## config.mk

```make
export PLATFORM = asap7
export DESIGN_NAME = uart_cmd_parser_flat
export DESIGN_NICKNAME = d
export VERILOG_FILES = /design/src/rtl/uart_cmd_parser_if.sv /design/src/rtl/uart_cmd_parser.sv /design/src/flat_wrapper.sv
export SDC_FILE = /design/constraint.sdc
export NUM_CORES = 1
export LEC_CHECK = 0
export ABC_AREA = 1
export BUFFER_PORTS_ARGS = -buffer_cell BUFx2_ASAP7_75t_R
export CAP_MARGIN = 20
export CORE_MARGIN = 1
export CORE_UTILIZATION = 50
export CORNER = TC
export CTS_BUF_LIST = BUFx2_ASAP7_75t_R
export DETAILED_ROUTE_END_ITERATION = 16
export GPL_TIMING_DRIVEN = 0
export PLACE_DENSITY = 0.72
export SETUP_SLACK_MARGIN = 40.0
export SLEW_MARGIN = 10
export SYNTH_ARGS = -nofsm -noshare
export SYNTH_HDL_FRONTEND = slang
export SYNTH_SLANG_ARGS = --single-unit
```

## constraint.sdc

```tcl
# times in ps, capacitances in fF
create_clock -name clk -period 248 [get_ports clk]
set_input_delay 49.6 -clock clk [delete_from_list [all_inputs] [get_ports clk]]
set_output_delay 49.6 -clock clk [all_outputs]
set_load 2 [all_outputs]
```

## src/rtl/uart_cmd_parser_if.sv

```systemverilog
// Byte-stream input from the UART receiver and the FIFO/trigger outputs
// toward the SDRAM write path, bundled for the command parser.
interface uart_cmd_parser_if;
  logic [7:0] rx_data;
  logic       po_flag;
  logic       wfifo_wr_en;
  logic [7:0] wfifo_wr_data;
  logic       wr_trig;
  logic       rd_trig;
  logic       frame_err;

  modport master (
    output rx_data, po_flag,
    input  wfifo_wr_en, wfifo_wr_data, wr_trig, rd_trig, frame_err
  );

  modport slave (
    input  rx_data, po_flag,
    output wfifo_wr_en, wfifo_wr_data, wr_trig, rd_trig, frame_err
  );
endinterface

```

## src/rtl/uart_cmd_parser.sv

```systemverilog
// Parses HEADER/command/payload frames from a UART byte stream into FIFO
// pushes and SDRAM write/read trigger pulses, with an inter-byte timeout.
//
// state  | meaning
// S_IDLE | waiting for HEADER; other bytes are dropped silently
// S_CMD  | HEADER seen, next byte selects write, read or error
// S_DATA | forwarding WR_LEN payload bytes to the write FIFO
module uart_cmd_parser #(
  parameter logic [7:0] HEADER  = 8'h55,
  parameter logic [7:0] CMD_WR  = 8'hAA,
  parameter logic [7:0] CMD_RD  = 8'hBB,
  parameter int         WR_LEN  = 4,
  parameter int         TIMEOUT = 50000
) (
  input logic              clk,
  input logic              rst_n,
  uart_cmd_parser_if.slave bus
);

  localparam int TW = (TIMEOUT > 1) ? $clog2(TIMEOUT) : 1;
  localparam logic [TW-1:0] TMO_LAST = TW'(TIMEOUT - 1);
  localparam logic [7:0]    WR_LAST  = 8'(WR_LEN - 1);

  typedef enum logic [1:0] {
    S_IDLE = 2'd0,
    S_CMD  = 2'd1,
    S_DATA = 2'd2
  } state_t;

  state_t        state_q, state_d;
  logic [7:0]    byte_cnt_q, byte_cnt_d;
  logic [TW-1:0] tmo_cnt_q, tmo_cnt_d;
  logic          wr_pend_q, wr_pend_d;
  logic          wfifo_wr_en_q, wfifo_wr_en_d;
  logic [7:0]    wfifo_wr_data_q, wfifo_wr_data_d;
  logic          wr_trig_q, wr_trig_d;
  logic          rd_trig_q, rd_trig_d;
  logic          frame_err_q, frame_err_d;
  logic          tmo_hit;

  // A byte arriving in the expiry cycle takes priority over the abort.
  assign tmo_hit = (tmo_cnt_q == TMO_LAST) && !bus.po_flag;

  always_ff @(posedge clk or negedge rst_n) begin
    if (!rst_n) begin
      state_q         <= S_IDLE;
      byte_cnt_q      <= 8'h00;
      tmo_cnt_q       <= '0;
      wr_pend_q       <= 1'b0;
      wfifo_wr_en_q   <= 1'b0;
      wfifo_wr_data_q <= 8'h00;
      wr_trig_q       <= 1'b0;
      rd_trig_q       <= 1'b0;
      frame_err_q     <= 1'b0;
    end else begin
      state_q         <= state_d;
      byte_cnt_q      <= byte_cnt_d;
      tmo_cnt_q       <= tmo_cnt_d;
      wr_pend_q       <= wr_pend_d;
      wfifo_wr_en_q   <= wfifo_wr_en_d;
      wfifo_wr_data_q <= wfifo_wr_data_d;
      wr_trig_q       <= wr_trig_d;
      rd_trig_q       <= rd_trig_d;
      frame_err_q     <= frame_err_d;
    end
  end

  always_comb begin
    state_d         = state_q;
    byte_cnt_d      = byte_cnt_q;
    tmo_cnt_d       = tmo_cnt_q + 1'b1;
    wr_pend_d       = 1'b0;
    wfifo_wr_en_d   = 1'b0;
    wfifo_wr_data_d = wfifo_wr_data_q;
    wr_trig_d       = wr_pend_q;
    rd_trig_d       = 1'b0;
    frame_err_d     = 1'b0;

    if (bus.po_flag) begin
      tmo_cnt_d = '0;
    end

    unique case (state_q)
      S_IDLE: begin
        if (bus.po_flag && (bus.rx_data == HEADER)) begin
          state_d = S_CMD;
        end
      end

      S_CMD: begin
        if (bus.po_flag) begin
          if (bus.rx_data == CMD_WR) begin
            state_d    = S_DATA;
            byte_cnt_d = 8'h00;
          end else if (bus.rx_data == CMD_RD) begin
            state_d   = S_IDLE;
            rd_trig_d = 1'b1;
          end else begin
            state_d     = S_IDLE;
            frame_err_d = 1'b1;
          end
        end else if (tmo_hit) begin
          state_d     = S_IDLE;
          frame_err_d = 1'b1;
        end
      end

      S_DATA: begin
        if (bus.po_flag) begin
          wfifo_wr_en_d   = 1'b1;
          wfifo_wr_data_d = bus.rx_data;
          byte_cnt_d      = byte_cnt_q + 8'h01;
          if (byte_cnt_q == WR_LAST) begin
            state_d   = S_IDLE;
            wr_pend_d = 1'b1;
          end
        end else if (tmo_hit) begin
          state_d     = S_IDLE;
          frame_err_d = 1'b1;
        end
      end

      default: begin
        state_d = S_IDLE;
      end
    endcase

    if (state_d == S_IDLE) begin
      tmo_cnt_d = '0;
    end
  end

  assign bus.wfifo_wr_en   = wfifo_wr_en_q;
  assign bus.wfifo_wr_data = wfifo_wr_data_q;
  assign bus.wr_trig       = wr_trig_q;
  assign bus.rd_trig       = rd_trig_q;
  assign bus.frame_err     = frame_err_q;

endmodule

```

## src/flat_wrapper.sv

```systemverilog
// flat-port wrapper written by rule: the top's interface ports become plain ports
module uart_cmd_parser_flat 
#(
  parameter logic [7:0] HEADER  = 8'h55,
  parameter logic [7:0] CMD_WR  = 8'hAA,
  parameter logic [7:0] CMD_RD  = 8'hBB,
  parameter int         WR_LEN  = 4,
  parameter int         TIMEOUT = 50000
)
  (clk, rst_n, bus_rx_data, bus_po_flag, bus_wfifo_wr_en, bus_wfifo_wr_data, bus_wr_trig, bus_rd_trig, bus_frame_err);
  uart_cmd_parser_if bus_i ();
  input logic clk;
  input logic rst_n;
  input wire logic [$bits(bus_i.rx_data)-1:0] bus_rx_data;
  input wire logic [$bits(bus_i.po_flag)-1:0] bus_po_flag;
  output wire logic [$bits(bus_i.wfifo_wr_en)-1:0] bus_wfifo_wr_en;
  output wire logic [$bits(bus_i.wfifo_wr_data)-1:0] bus_wfifo_wr_data;
  output wire logic [$bits(bus_i.wr_trig)-1:0] bus_wr_trig;
  output wire logic [$bits(bus_i.rd_trig)-1:0] bus_rd_trig;
  output wire logic [$bits(bus_i.frame_err)-1:0] bus_frame_err;
  assign bus_i.rx_data = bus_rx_data;
  assign bus_i.po_flag = bus_po_flag;
  assign bus_wfifo_wr_en = bus_i.wfifo_wr_en;
  assign bus_wfifo_wr_data = bus_i.wfifo_wr_data;
  assign bus_wr_trig = bus_i.wr_trig;
  assign bus_rd_trig = bus_i.rd_trig;
  assign bus_frame_err = bus_i.frame_err;
  uart_cmd_parser #(.HEADER(HEADER), .CMD_WR(CMD_WR), .CMD_RD(CMD_RD), .WR_LEN(WR_LEN), .TIMEOUT(TIMEOUT)) u_core (.clk(clk), .rst_n(rst_n), .bus(bus_i));
endmodule
```

Word level (Yosys, flattened, before mapping)
Index checks and enable logic that the tools add are counted.

$add $sub $neg: 2. Equality and inequality tests: 10. Multiplexer cells: 28. Reduce and logical (&&, ||, !) cells: 8.

Operators with widths (number): $mux 16 (2); $mux 8 (3); $add 16x1->16 const B (1); $eq 16x16->1 const B (1); $eq 8x8->1 const B (2); $pmux 8 s2 (1); $mux 1 (14); $mux 2 (6); $add 8x1->8 const B (1); $eq 8x2->1 const B (1); $eq 8x7->1 const B (1); $pmux 2 s3 (1); $logic_not 2->1 (2); $ne 2x2->1 const B (2); $reduce_and 4->1 (1); $eq 2x1->1 const B (1); $eq 2x2->1 const B (1); $logic_and 1x1->1 (2); $ne 2x1->1 const B (1); $pmux 1 s2 (1); $reduce_and 2->1 (1); $reduce_bool 2->1 (1); $logic_not 1->1 (1).

Register bits after elaboration: 39. Bits of input ports: 11. Output and inout bits: 12. Word-level logic and storage cells: 57.

Depth between registers and ports, before layout
Gate-level depths: netlist (run 1).

Word-level depth: 7. Mapped depth: 9. Gate-level depth less buffers: 8.

Least setup slack after synthesis (run 1)
OpenSTA, ideal clock, no wires.

Path type: register to register. From: reg u_core.tmo_cnt_q[0]. To: reg u_core.tmo_cnt_q[15]. Setup time: 25.2 ps. Data arrival time: 238.9 ps. Data required time: 222.8 ps. Setup slack: -16.1 ps. Cell stages (with the launch flop): 9. Path buffers: 0. Clock period less this slack: 264.1 ps. Cells stage by stage: DFFASRHQNx1 -> NOR2x2 -> NAND2x2 -> NOR2x2 -> NAND2x1 -> INVx1 -> AOI21x1 -> OAI21x1 -> NOR2x1.

Word-level cells in the longest chain between the ends: 7. Elaborated cells between the ends (all ways): 10. Those cells by class: add/sub: 1; eq/ne: 1; mux: 6; reduce/logical: 2.

Ends and longest elaborated chain: start: declaration (RTL line uart_cmd_parser.sv:32) `logic [TW-1:0] tmo_cnt_q, tmo_cnt_d;`; start signal: assignment (RTL line uart_cmd_parser.sv:58) `tmo_cnt_q <= tmo_cnt_d;`; $eq 16x16->1 (RTL line uart_cmd_parser.sv:42) `assign tmo_hit = (tmo_cnt_q == TMO_LAST) && !bus.po_flag;`; $logic_and 1x1->1 (RTL line uart_cmd_parser.sv:42); $mux 2 (RTL line uart_cmd_parser.sv:102, uart_cmd_parser.sv:117); $mux 2 (on tied branches) (RTL line uart_cmd_parser.sv:109, uart_cmd_parser.sv:91); $pmux 2 s3 (RTL line uart_cmd_parser.sv:83) `unique case (state_q)`; $logic_not 2->1 (RTL line uart_cmd_parser.sv:128) `if (state_d == S_IDLE) begin`; $mux 16 * (RTL line uart_cmd_parser.sv:128); via u_core.tmo_cnt_d[15] (RTL line uart_cmd_parser.sv:32).

Mark *: on every way through the listed nets, which the timed path passes. The rest lies on a longest branch. A chain may end at the register's enable or synchronous reset.

Final worst setup path (run 1)
From: reg u_core.tmo_cnt_q[10]. To: reg u_core.tmo_cnt_q[11].

Word-level cells in the longest chain between the ends: 7. Elaborated cells between the ends (all ways): 10. Those cells by class: add/sub: 1; eq/ne: 1; mux: 6; reduce/logical: 2.

Ends and longest elaborated chain: $eq 16x16->1 * (RTL line uart_cmd_parser.sv:42); $logic_and 1x1->1 * (RTL line uart_cmd_parser.sv:42); $mux 2 * (RTL line uart_cmd_parser.sv:102, uart_cmd_parser.sv:117); $mux 2 (on tied branches) (RTL line uart_cmd_parser.sv:109, uart_cmd_parser.sv:91); $pmux 2 s3 * (RTL line uart_cmd_parser.sv:83); via u_core.state_d[1] (RTL line uart_cmd_parser.sv:30) `state_t state_q, state_d;`; $logic_not 2->1 * (RTL line uart_cmd_parser.sv:128); $mux 16 * (RTL line uart_cmd_parser.sv:128); via u_core.tmo_cnt_d[11] (RTL line uart_cmd_parser.sv:32).

Marks and branches as above.

==> results of run 1 <==
-- path summary, 6_finish.rpt --
kind | to | depth (start not counted)
setup / recovery | u_core.tmo_cnt_q[11] | 9
hold / removal | u_core.bus.wfifo_wr_data[1] | 2
setup reg to reg | u_core.tmo_cnt_q[11] | 9
hold reg to reg | u_core.bus.wr_trig | 1
max in group asynchronous | u_core.byte_cnt_q[2] | 1
min in group asynchronous | u_core.tmo_cnt_q[5] | 1
-- sequential cells by signal, summed over array words and instances (netlist names) --
signal / count
u_core.bus.frame_err: 1
u_core.bus.wr_trig: 1
u_core.bus.wfifo_wr_en: 1
u_core.bus.wfifo_wr_data: 8
u_core.wr_pend_q: 1
u_core.state_q: 2
u_core.bus.rd_trig: 1
u_core.byte_cnt_q: 8
u_core.tmo_cnt_q: 16
-- metrics by stage --
step / hold WS, ps / utilization [%]
after global routing: 7.793 / 67.21
after floorplan: 28.44 / -
final: 11.79 / 67.21
after detailed placement: 47.84 / 58.57
after global placement: 46.83 / 58.57
after CTS: 11.47 / 64.05
-- cells in the mapped netlist (all sizes together) --
cell type   n  area (sq um)
AND5        1        0.1166
XOR2        4        0.6415
OR4         1        0.1021
AND4        4        0.4082
BUF         7         1.006
INV        37         1.720
DFFASRHQN  39         14.78
NOR2       63         6.444
OA21        4        0.4082
NOR3        3        0.4811
OR3         5        0.4374
OAI21      12         1.400
NAND2      29         2.829
AOI21       5        0.5832
NAND3      10         1.604
XNOR2       3        0.4811
AND2       12         1.050
AO21       20         1.750
AND3        5        0.4374
TIEHI       1       0.04374
-- metal layers --
metal / part of all wire [%] / wire (um) / track usage (%)
M5: 1.4 / 9 / 1.368
M2: 39 / 242 / 16.20
M4: 6.6 / 41 / 2.154
M3: 53 / 330 / 15.17
M6: 0 / 0 / 0
M7: 0 / 0 / 0
-- area by class of cell --
| class | count | area, sq um | share of cell area [%] |
|---|---|---|---|
| clock inverter | 2 | 0.1166 | 0.2430 |
| clock buffer | 5 | 0.3645 | 0.7594 |
| timing repair buffer | 67 | 5.774 | 12.03 |
| inverter | 37 | 1.764 | 3.676 |
| tie | 39 | 1.706 | 3.554 |
| buffer | 7 | 1.152 | 2.400 |
| multi-input combinational | 181 | 20.53 | 42.77 |
| tap | 62 | 1.808 | 3.767 |
| sequential | 39 | 14.78 | 30.80 |
-- report_power, final --
| group | switching, W | internal [W] | total, W |
|---|---|---|---|
| combinational | 0.0000392 | 0.0000302 | 0.0000694 |
| sequential | 0.00000419 | 0.000120 | 0.000124 |
| clock | 0.0000612 | 0.0000228 | 0.0000840 |
-- cell families (layout without fill, tap and decap cells) --
kind of cell / Yosys count / in the layout
compound gates: 41 / 41
other cells: 1 / 39
xor+xnor: 7 / 7
simple gates: 133 / 133
flops: 39 / 39
buf+inv: 44 / 118
-- timing repair --
item	4_1_cts	5_1_grt
gates resized for setup	9	25
gates cloned	0	1
endpoints found under the setup margin	43	35
setup buffers	32	13
pin swaps	18	21
-- worst max-delay path, cell delays in order (launching register included) --
cell and delay [ps]:
DFFASRHQNx1 73, BUFx3 29, NAND2x2 13, NOR2x2 14, NAND2x2 12, NOR3x1 16
OAI21x1 25, NOR2x2 21, BUFx12f 27, NOR2x2 11
==> results.toml, run 1 <==
[detailed_routing]
drt_first_pass_iters = 2
drtAntennaViolNets = 0
drc = 0
viasPerCell = 5.683
drt_iter0_markers = 60
routed_wl_um = 624
post_drt_wl_per_cell_um = 1.421
vias = 2495

[yosys]
syn_avg_cell_area_sq_um = 0.1386
synth_comb_area_leader = "simple AND/OR/NAND/NOR gates"
synthCells = 265
ys_seq_elements = 39
synth_xor_area_share_pct = 3.057
synth_area_sq_um = 36.73
ys_seq_area_share_pct = 40.25
yosys.cell_types.count = 27
yosys_warnings = 1
synthAdderAreaFrac_pct = 0
synthSimpleGateAreaFrac_pct = 37.87
synth_compound_area_share_pct = 11.27

[min_path]
min_path_type = "in -> reg"
worstHoldStart = "bus_rx_data[1]"

[cells_and_area]
nets = 388
areaGrowthSynthToFinish_pct = 30.69
fin_area_sq_um = 48.00
mostFrequentLayoutCells = "BUFx3 (51), DFFASRHQNx1 (39), TIEHIx1 (39)"
stdcell_count = 439
layout_commonest_cell = "BUFx3"
fillers = 386
drive_gt1_share_pct = 40.32
antenna_cells = 0

[cts]
cts_htree_levels = 2
cts_tree = "done"
clockBufferDepth = 2
clock_latency_ps = 54
cts.clk_slew.worst_paths_ps = 37
root_buffer = "BUFx2"
numClockSinks = 39
ctsHoldBuffers = 0
numCtsBuffers = 5

[global_routing]
grt_max_degree = 40
grt.overflow.total = 0
grt_usage_pct = 7.206
grt_pass1_vias = 2308
grt_pass1_wl_mm = 1.042

[die]
rows = 31
start_util_pct = 51.43
dieArea_sq_um = 111.7
die_w_um = 10.57
die_h_um = 10.57
core-area_sq_um = 71.41
num_io_pins = 23

[timing]
rsz0062_at_grt = "yes"
finalWorstSetupSlack_ps = -16.35
final-hold-violation-count = 0
drv_slew = 0
fmax_mhz = 3783
fin_crit_ps = 264.3
max_slew_margin_pct = 45.59
finalSetupViolCount = 15
worst_slew_pin_slew_ps = 174.1
skew_ps = 5.247
setup_tns_ps = -190.6
min_period_over_period_pct = 106.6

[place]
placed_cell_area_sq_um = 41.83
place_hpwl_um = 409.7
place_worst_setup_slack_ps = -33.69
numPortBuffers = 21
place_inst = 386
gp_congestion = 0.5129

[setup_path]
crit_path_end_kind = "flop"
crit_type = "reg -> reg"
r2r_setup_slack_ps = -16
r2r-start = "u_core.tmo_cnt_q[10]"
critPathLaunch = "u_core.tmo_cnt_q[10]"
path_max_fanout = 10
worstPathArrival_ps = 301
crit_path_start_kind = "flop"
crit_required_ps = 284

[power]
peakVddDrop_uv = 2220
power_density_nw_per_um2 = 5786
total_power_w = 0.0002777
power.leakage_nw = 38.93

[run_status]
status = "finished, violations left"
violations = "setup timing"

[flow_run]
drv_cap = 0
Note: power is estimated with default switching activity, not from simulation.
==> inputs of run 2 (changes only) <==
Settings changed: CORE_UTILIZATION 50 to 30, PLACE_DENSITY 0.72 to 0.48.
==> run 2 against run 1 <==
Compared with the run above:
- the run still ends with setup timing unresolved
- critical path depth stayed put
- register-to-register slack hardly changed
- via count is 1.7% lower
- largest power group unchanged
- critical path type unchanged
- combinational power hardly changed
==> results.toml, run 2 (same netlist as run 1, synthesis figures left out) <==
[run_status]
status = "finished, violations left"
violations = "setup timing"

[cells_and_area]
antenna_cells = 0
regMostFlops = "u_core.tmo_cnt_q"
final_util_pct = 40.82
nets = 388
stdcell_count = 458
areaGrowthSynthToFinish_pct = 32.24
largest_reg_flops = 16
fin_area_sq_um = 48.57
drive_gt1_share_pct = 39.15
fillers = 633
seq_area_sq_um = 14.78
multiInputGateArea_sq_um = 20.16
layout_commonest_cell = "BUFx3"
mostFrequentLayoutCells = "BUFx3 (50), DFFASRHQNx1 (39), TIEHIx1 (39)"

[detailed_routing]
routed_wl_um = 684
drc = 0
viasPerCell = 5.356
vias = 2453
post_drt_wl_per_cell_um = 1.493
drtAntennaViolNets = 0
drt_iter0_markers = 40
drt_first_pass_iters = 3

[timing]
setup_tns_ps = -216.4
worst_slew_pin_slew_ps = 183.4
rsz0062_at_grt = "yes"
drv_slew = 0
fmax_mhz = 3765
finalSetupViolCount = 16
finalWorstSetupSlack_ps = -17.61
final-hold-violation-count = 0
fin_crit_ps = 265.6
min_period_over_period_pct = 107.1
skew_ps = 6.118
max_slew_margin_pct = 42.70

[place]
place_hpwl_um = 444.4
gp_congestion = 0.5172
numPortBuffers = 21
placed_cell_area_sq_um = 42.35
place_inst = 404

[global_routing]
grt.overflow.total = 0
grt_pass1_wl_mm = 1.100
grt_max_degree = 40
grt_pass1_vias = 2327
grt_usage_pct = 5.159

[die]
start_util_pct = 30.87
core-area_sq_um = 119.0
dieArea_sq_um = 170.7
die_w_um = 13.06
num_io_pins = 23
rows = 40
die_h_um = 13.06

[power]
intPower_w = 0.0001744
power.leakage_nw = 39.93
total_power_w = 0.0002821
sw_frac_of_total_pct = 38.17
power_density_nw_per_um2 = 5809
comb_power_share_pct = 24.6
pwr-share-seq_pct = 44.0
switchingPower_w = 0.0001077
peakVddDrop_uv = 3947
p_clk_share_pct = 31.4

[flow_run]
drv_cap = 0

[min_path]
min_path_type = "in -> reg"

[setup_path]
slowest_delay_ps = 74
critPathBufInv = 2
cpLargestDelayFamily = "simple AND/OR/NAND/NOR gates"
crit_path_start_kind = "flop"
path_max_fanout = 5
worstPathArrival_ps = 305
crit_path_end_kind = "flop"
path_common_cell = "NOR2x2"
path_cells = "BUFx3 -> NAND2x2 -> NOR2x2 -> NAND2x2 -> NOR3x1 -> OAI21x1 -> NOR2x2 -> BUFx6f -> NOR2x2"
crit_path_top_delay_cell = "DFFASRHQNx1"
crit_required_ps = 287
crit_type = "reg -> reg"

[cts]
ctsHoldBuffers = 0
clock_latency_ps = 56
cts_tree = "done"
cts.clk_slew.worst_paths_ps = 40
numCtsBuffers = 5
numClockSinks = 39
root_buffer = "BUFx2"
cts_htree_levels = 2
clockBufferDepth = 2
run 2: cell count changes in the layout (fill, tap and decap cells not counted):
cell,delta
BUFx3,-1
NAND2x2,-1
NAND3x2,-1
BUFx6f,+5
NOR2x2,-3
NAND2x1,+1
NAND3x1,+1
INVx2,+1
BUFx2,-4
NOR2x1,+3
run 2: what timing repair did:
action / CTS / global route
setup endpoints to repair: 44 / 46
pin swaps: 24 / 13
gates resized for setup: 28 / 13
setup buffers: 36 / 8
cloned: 0 / 2
run 2: area by class of cell:
type	instances	area share, %
tie cells	39	3.512
multi-input cells	181	41.52
flip-flops and latches	39	30.44
plain buffers	7	2.372
inverters	37	3.633
clock buffers	5	0.7505
well taps	80	4.803
clock inverters	3	0.3603
repair buffers	67	12.61
run 2: metrics by stage:
stage	setup slack [ps]	hold slack, ps
floorplan	-12.75	28.44
CTS	-18.04	5.087
finish	-17.61	7.873
global route	-23.70	2.105
detailed placement	-36.47	47.53
global placement	-36.13	47.11
run 2: path summary, 6_finish.rpt:
check | depth (start not counted) | start | slack, ps | to
hold / removal | 2 | bus_rx_data[5] | 8 | u_core.bus.wfifo_wr_data[5]
hold reg to reg | 1 | u_core.wr_pend_q | 44 | u_core.bus.wr_trig
min in group asynchronous | 1 | rst_n | 19 | u_core.bus.wr_trig
setup reg to reg | 9 | u_core.tmo_cnt_q[10] | -18 | u_core.tmo_cnt_q[0]
max in group asynchronous | 1 | rst_n | 187 | u_core.tmo_cnt_q[12]
setup / recovery | 9 | u_core.tmo_cnt_q[10] | -18 | u_core.tmo_cnt_q[0]
run 2: power by group through the flow:
stage / clock network (W) / registers [W] / logic, W
after floorplan: 0 / 0.000131 / 0.0000385
after global placement: 0 / 0.000131 / 0.0000518
after detailed placement: 0 / 0.000131 / 0.0000517
after CTS: 0.0000925 / 0.000124 / 0.0000660
after global routing: 0.0000976 / 0.000124 / 0.0000730
final: 0.0000886 / 0.000124 / 0.0000694
run 2: worst reg2reg max path: stages (launching register included):
cell and delay (ps):
DFFASRHQNx1 74, BUFx3 29, NAND2x2 13, NOR2x2 15
NAND2x2 12, NOR3x1 17, OAI21x1 23, NOR2x2 25
BUFx6f 28, NOR2x2 13
run 2: per-layer routing:
layer / global-route usage, % / vias up / routed length (um)
M4: 1.786 / 9 / 41
M1: - / 1011 / -
M6: 0 / 0 / 0
M3: 10.74 / 67 / 348
M5: 1.402 / 0 / 10
M7: 0 / - / 0
M2: 11.21 / 1366 / 283
==> inputs of run 3 (changes only) <==
Settings changed: ABC_AREA 1 to not set, PLACE_DENSITY 0.48 to 0.49.
==> run 3 against run 2 <==
Compared with the run above:
- largest cell class is now sequential cells
- non-clock buffer count shrank 18
- first-iteration DRC count up 70%
- clock skew shrank 1.0 ps
- the flow still finishes with violations (setup timing)
- clock power grew 2%
- combinational power grew to 4.2 times the previous value
- core utilization increased by 0.57 points
- area after synthesis decreased by 18%
- worst setup slack worse by 1.7 ps
- die area decreased by 15%
- highest routed layer unchanged
- critical path depth is 4 lower
==> results.toml, run 3 <==
[setup_path]
r2r_cells = 5
crit_type = "reg -> reg"
crit_path_end_kind = "flop"
worstPathArrival_ps = 305
r2r-start = "u_core.tmo_cnt_q[3]"
crit_path_start_kind = "flop"
r2r_setup_slack_ps = -19
rr_endpoint = "u_core.tmo_cnt_q[13]"
crit_required_ps = 285
path_max_fanout = 6

[run_status]
violations = "setup timing"
status = "finished, violations left"

[die]
die_w_um = 12.02
core-area_sq_um = 96.58
rows = 36
start_util_pct = 31.16
die_h_um = 12.02
num_io_pins = 23
dieArea_sq_um = 144.4

[timing]
max_slew_margin_pct = 43.53
rsz0062_at_grt = "yes"
skew_ps = 5.086
fin_crit_ps = 267.3
setup_tns_ps = -189.2
finalSetupViolCount = 16
final-hold-violation-count = 0
drv_slew = 0
worst_slew_pin_slew_ps = 180.7
min_period_over_period_pct = 107.8
finalWorstSetupSlack_ps = -19.31
fmax_mhz = 3741

[yosys]
ys_top_cells_by_count = "DFFASRHQNx1 (39), INVx1 (25), OR3x1 (18)"
yosys.cell_types.count = 29
synth_area_leaders = "DFFASRHQNx1 (49%), OR3x1 (5.2%), OAI21x1 (5.0%), AND4x1 (4.4%), AND2x2 (3.8%)"
async_flop_share_pct = 100.0
ys_seq_area_share_pct = 49.13
synth_area_leader_cell = "DFFASRHQNx1"
ys_seq_elements = 39
yosys_warnings = 1
synth_top_area_share_pct = 49.13
synthCells = 206
synth_most_common_cell = "DFFASRHQNx1"
synth_area_sq_um = 30.09
syn_avg_cell_area_sq_um = 0.1461
synth_flop_cell = "DFFASRHQNx1"

[detailed_routing]
drt_iter0_markers = 68
routed_wl_um = 611
post_drt_wl_per_cell_um = 1.629
drc = 0
viasPerCell = 6.045
drtAntennaViolNets = 0
drt_first_pass_iters = 3
vias = 2267

[global_routing]
grt_usage_pct = 5.139
grt_pass1_wl_um = 982
grt_max_degree = 40
grt.overflow.total = 0
grt_pass1_vias = 2106

[cts]
numCtsBuffers = 5
ctsHoldBuffers = 0
cts.clk_slew.worst_paths_ps = 37
clock_latency_ps = 54
cts_tree = "done"
clockBufferDepth = 2
cts_htree_levels = 2
root_buffer = "BUFx2"
numClockSinks = 39

[place]
numPortBuffers = 21
place_worst_setup_slack_ps = -33.57
place_hpwl_um = 399.9
gp_congestion = 0.5224

[cells_and_area]
mostFrequentLayoutCells = "DFFASRHQNx1 (39), TIEHIx1 (39), BUFx3 (34)"
areaGrowthSynthToFinish_pct = 32.85
largest_reg_flops = 16
nets = 313
regMostFlops = "u_core.tmo_cnt_q"
antenna_cells = 0
drive_gt1_share_pct = 33.33

[power]
power.leakage_nw = 29.99
power_density_nw_per_um2 = 15390
peakVddDrop_uv = 4770

[min_path]
min_path_type = "in -> reg"
worstHoldStart = "bus_po_flag"
hold_end = "u_core.byte_cnt_q[0]"
hold_path_depth = 2

[flow_run]
drv_cap = 0
## run 3: cell count changes after synthesis, moves of 7 or more
cell | previous run | this run
AND4x1 | 4 | 13
AO21x1 | 20 | 9
INVx1 | 34 | 25
NAND2x1 | 24 | 11
NAND3x1 | 10 | 0
NOR2x1 | 47 | 6
NOR2x2 | 16 | 0
OR2x2 | 0 | 7
OR3x1 | 5 | 18
## run 3: metrics by stage
stage / utilization [%] / area, sq um / power (W) / hold WS, ps / cells
after global placement: 36.90 / 35.63 / 0.0004551 / 46.86 / 337
after CTS: 40.22 / 38.84 / 0.0005891 / 8.883 / 367
final: 41.39 / 39.98 / 0.0006154 / 10.24 / 375
after detailed placement: 36.90 / 35.63 / 0.0004565 / 47.38 / 337
after global routing: 41.39 / 39.98 / 0.0006407 / 7.826 / 375
after floorplan: - / 32.00 / 0.0004066 / 28.44 / 244
## run 3: final cells by class
cell class	instances	area, sq um
inverter	27	1.283
tap	72	2.100
clock inverter	1	0.05832
timing repair buffer	50	4.520
multi-input combinational	133	14.16
sequential	39	14.78
tie	39	1.706
buffer	6	0.7582
clock buffer	7	0.5103
timing repair inverter	1	0.1021
fill	516	56.60
## run 3: layer usage
metal / routed length, um / vias to the layer above / global-route usage [%]
M1: - / 874 / -
M2: 267 / 1308 / 11.88
M3: 306 / 70 / 10.57
M4: 24 / 15 / 1.358
M5: 12 / 0 / 1.207
M6: 0 / 0 / 0
M7: 0 / - / 0
## run 3: repair_timing
action / 4_1_cts / 5_1_grt
hold endpoints to repair: 0 / 0
endpoints found under the setup margin: 36 / 42
gates cloned: 2 / 0
pin swaps: 9 / 6
setup buffers: 20 / 8
resized for setup: 20 / 14
## run 3: worst max-delay path by stage
stage / startpoint / to / slack (ps) / cells after the start
floorplan: u_core.tmo_cnt_q[1] / u_core.tmo_cnt_q[13] / -24 / 5
global placement: u_core.tmo_cnt_q[1] / u_core.tmo_cnt_q[13] / -32 / 5
detailed placement: u_core.tmo_cnt_q[1] / u_core.tmo_cnt_q[13] / -34 / 5
CTS: u_core.tmo_cnt_q[4] / u_core.tmo_cnt_q[13] / -19 / 5
global route: u_core.tmo_cnt_q[3] / u_core.tmo_cnt_q[13] / -27 / 5
finish: u_core.tmo_cnt_q[3] / u_core.tmo_cnt_q[13] / -19 / 5
## run 3: kinds of logic (layout without fill, tap and decap cells)
kind of cell,after synthesis,in the layout,synth area share (%)
AO/OA/AOI/OAI,29,29,11.00
XOR/XNOR,6,6,3.246
buffers and inverters,33,92,5.862
flip-flops,39,39,49.13
other,1,39,0.1453
AND/OR/NAND/NOR,98,98,30.62
## run 3: report_power, final
part,switching [W],internal (W),total (W)
Clock,0.0000610,0.0000295,0.0000905
Sequential,0.0000308,0.000203,0.000234
Combinational,0.000136,0.000155,0.000291
## run 3: critical path, stage by stage (launching register included)
cell and delay, ps:
DFFASRHQNx1 69, OR5x1 53, BUFx6f 22, OR4x1 53
OAI21x1 17, AND4x2 36
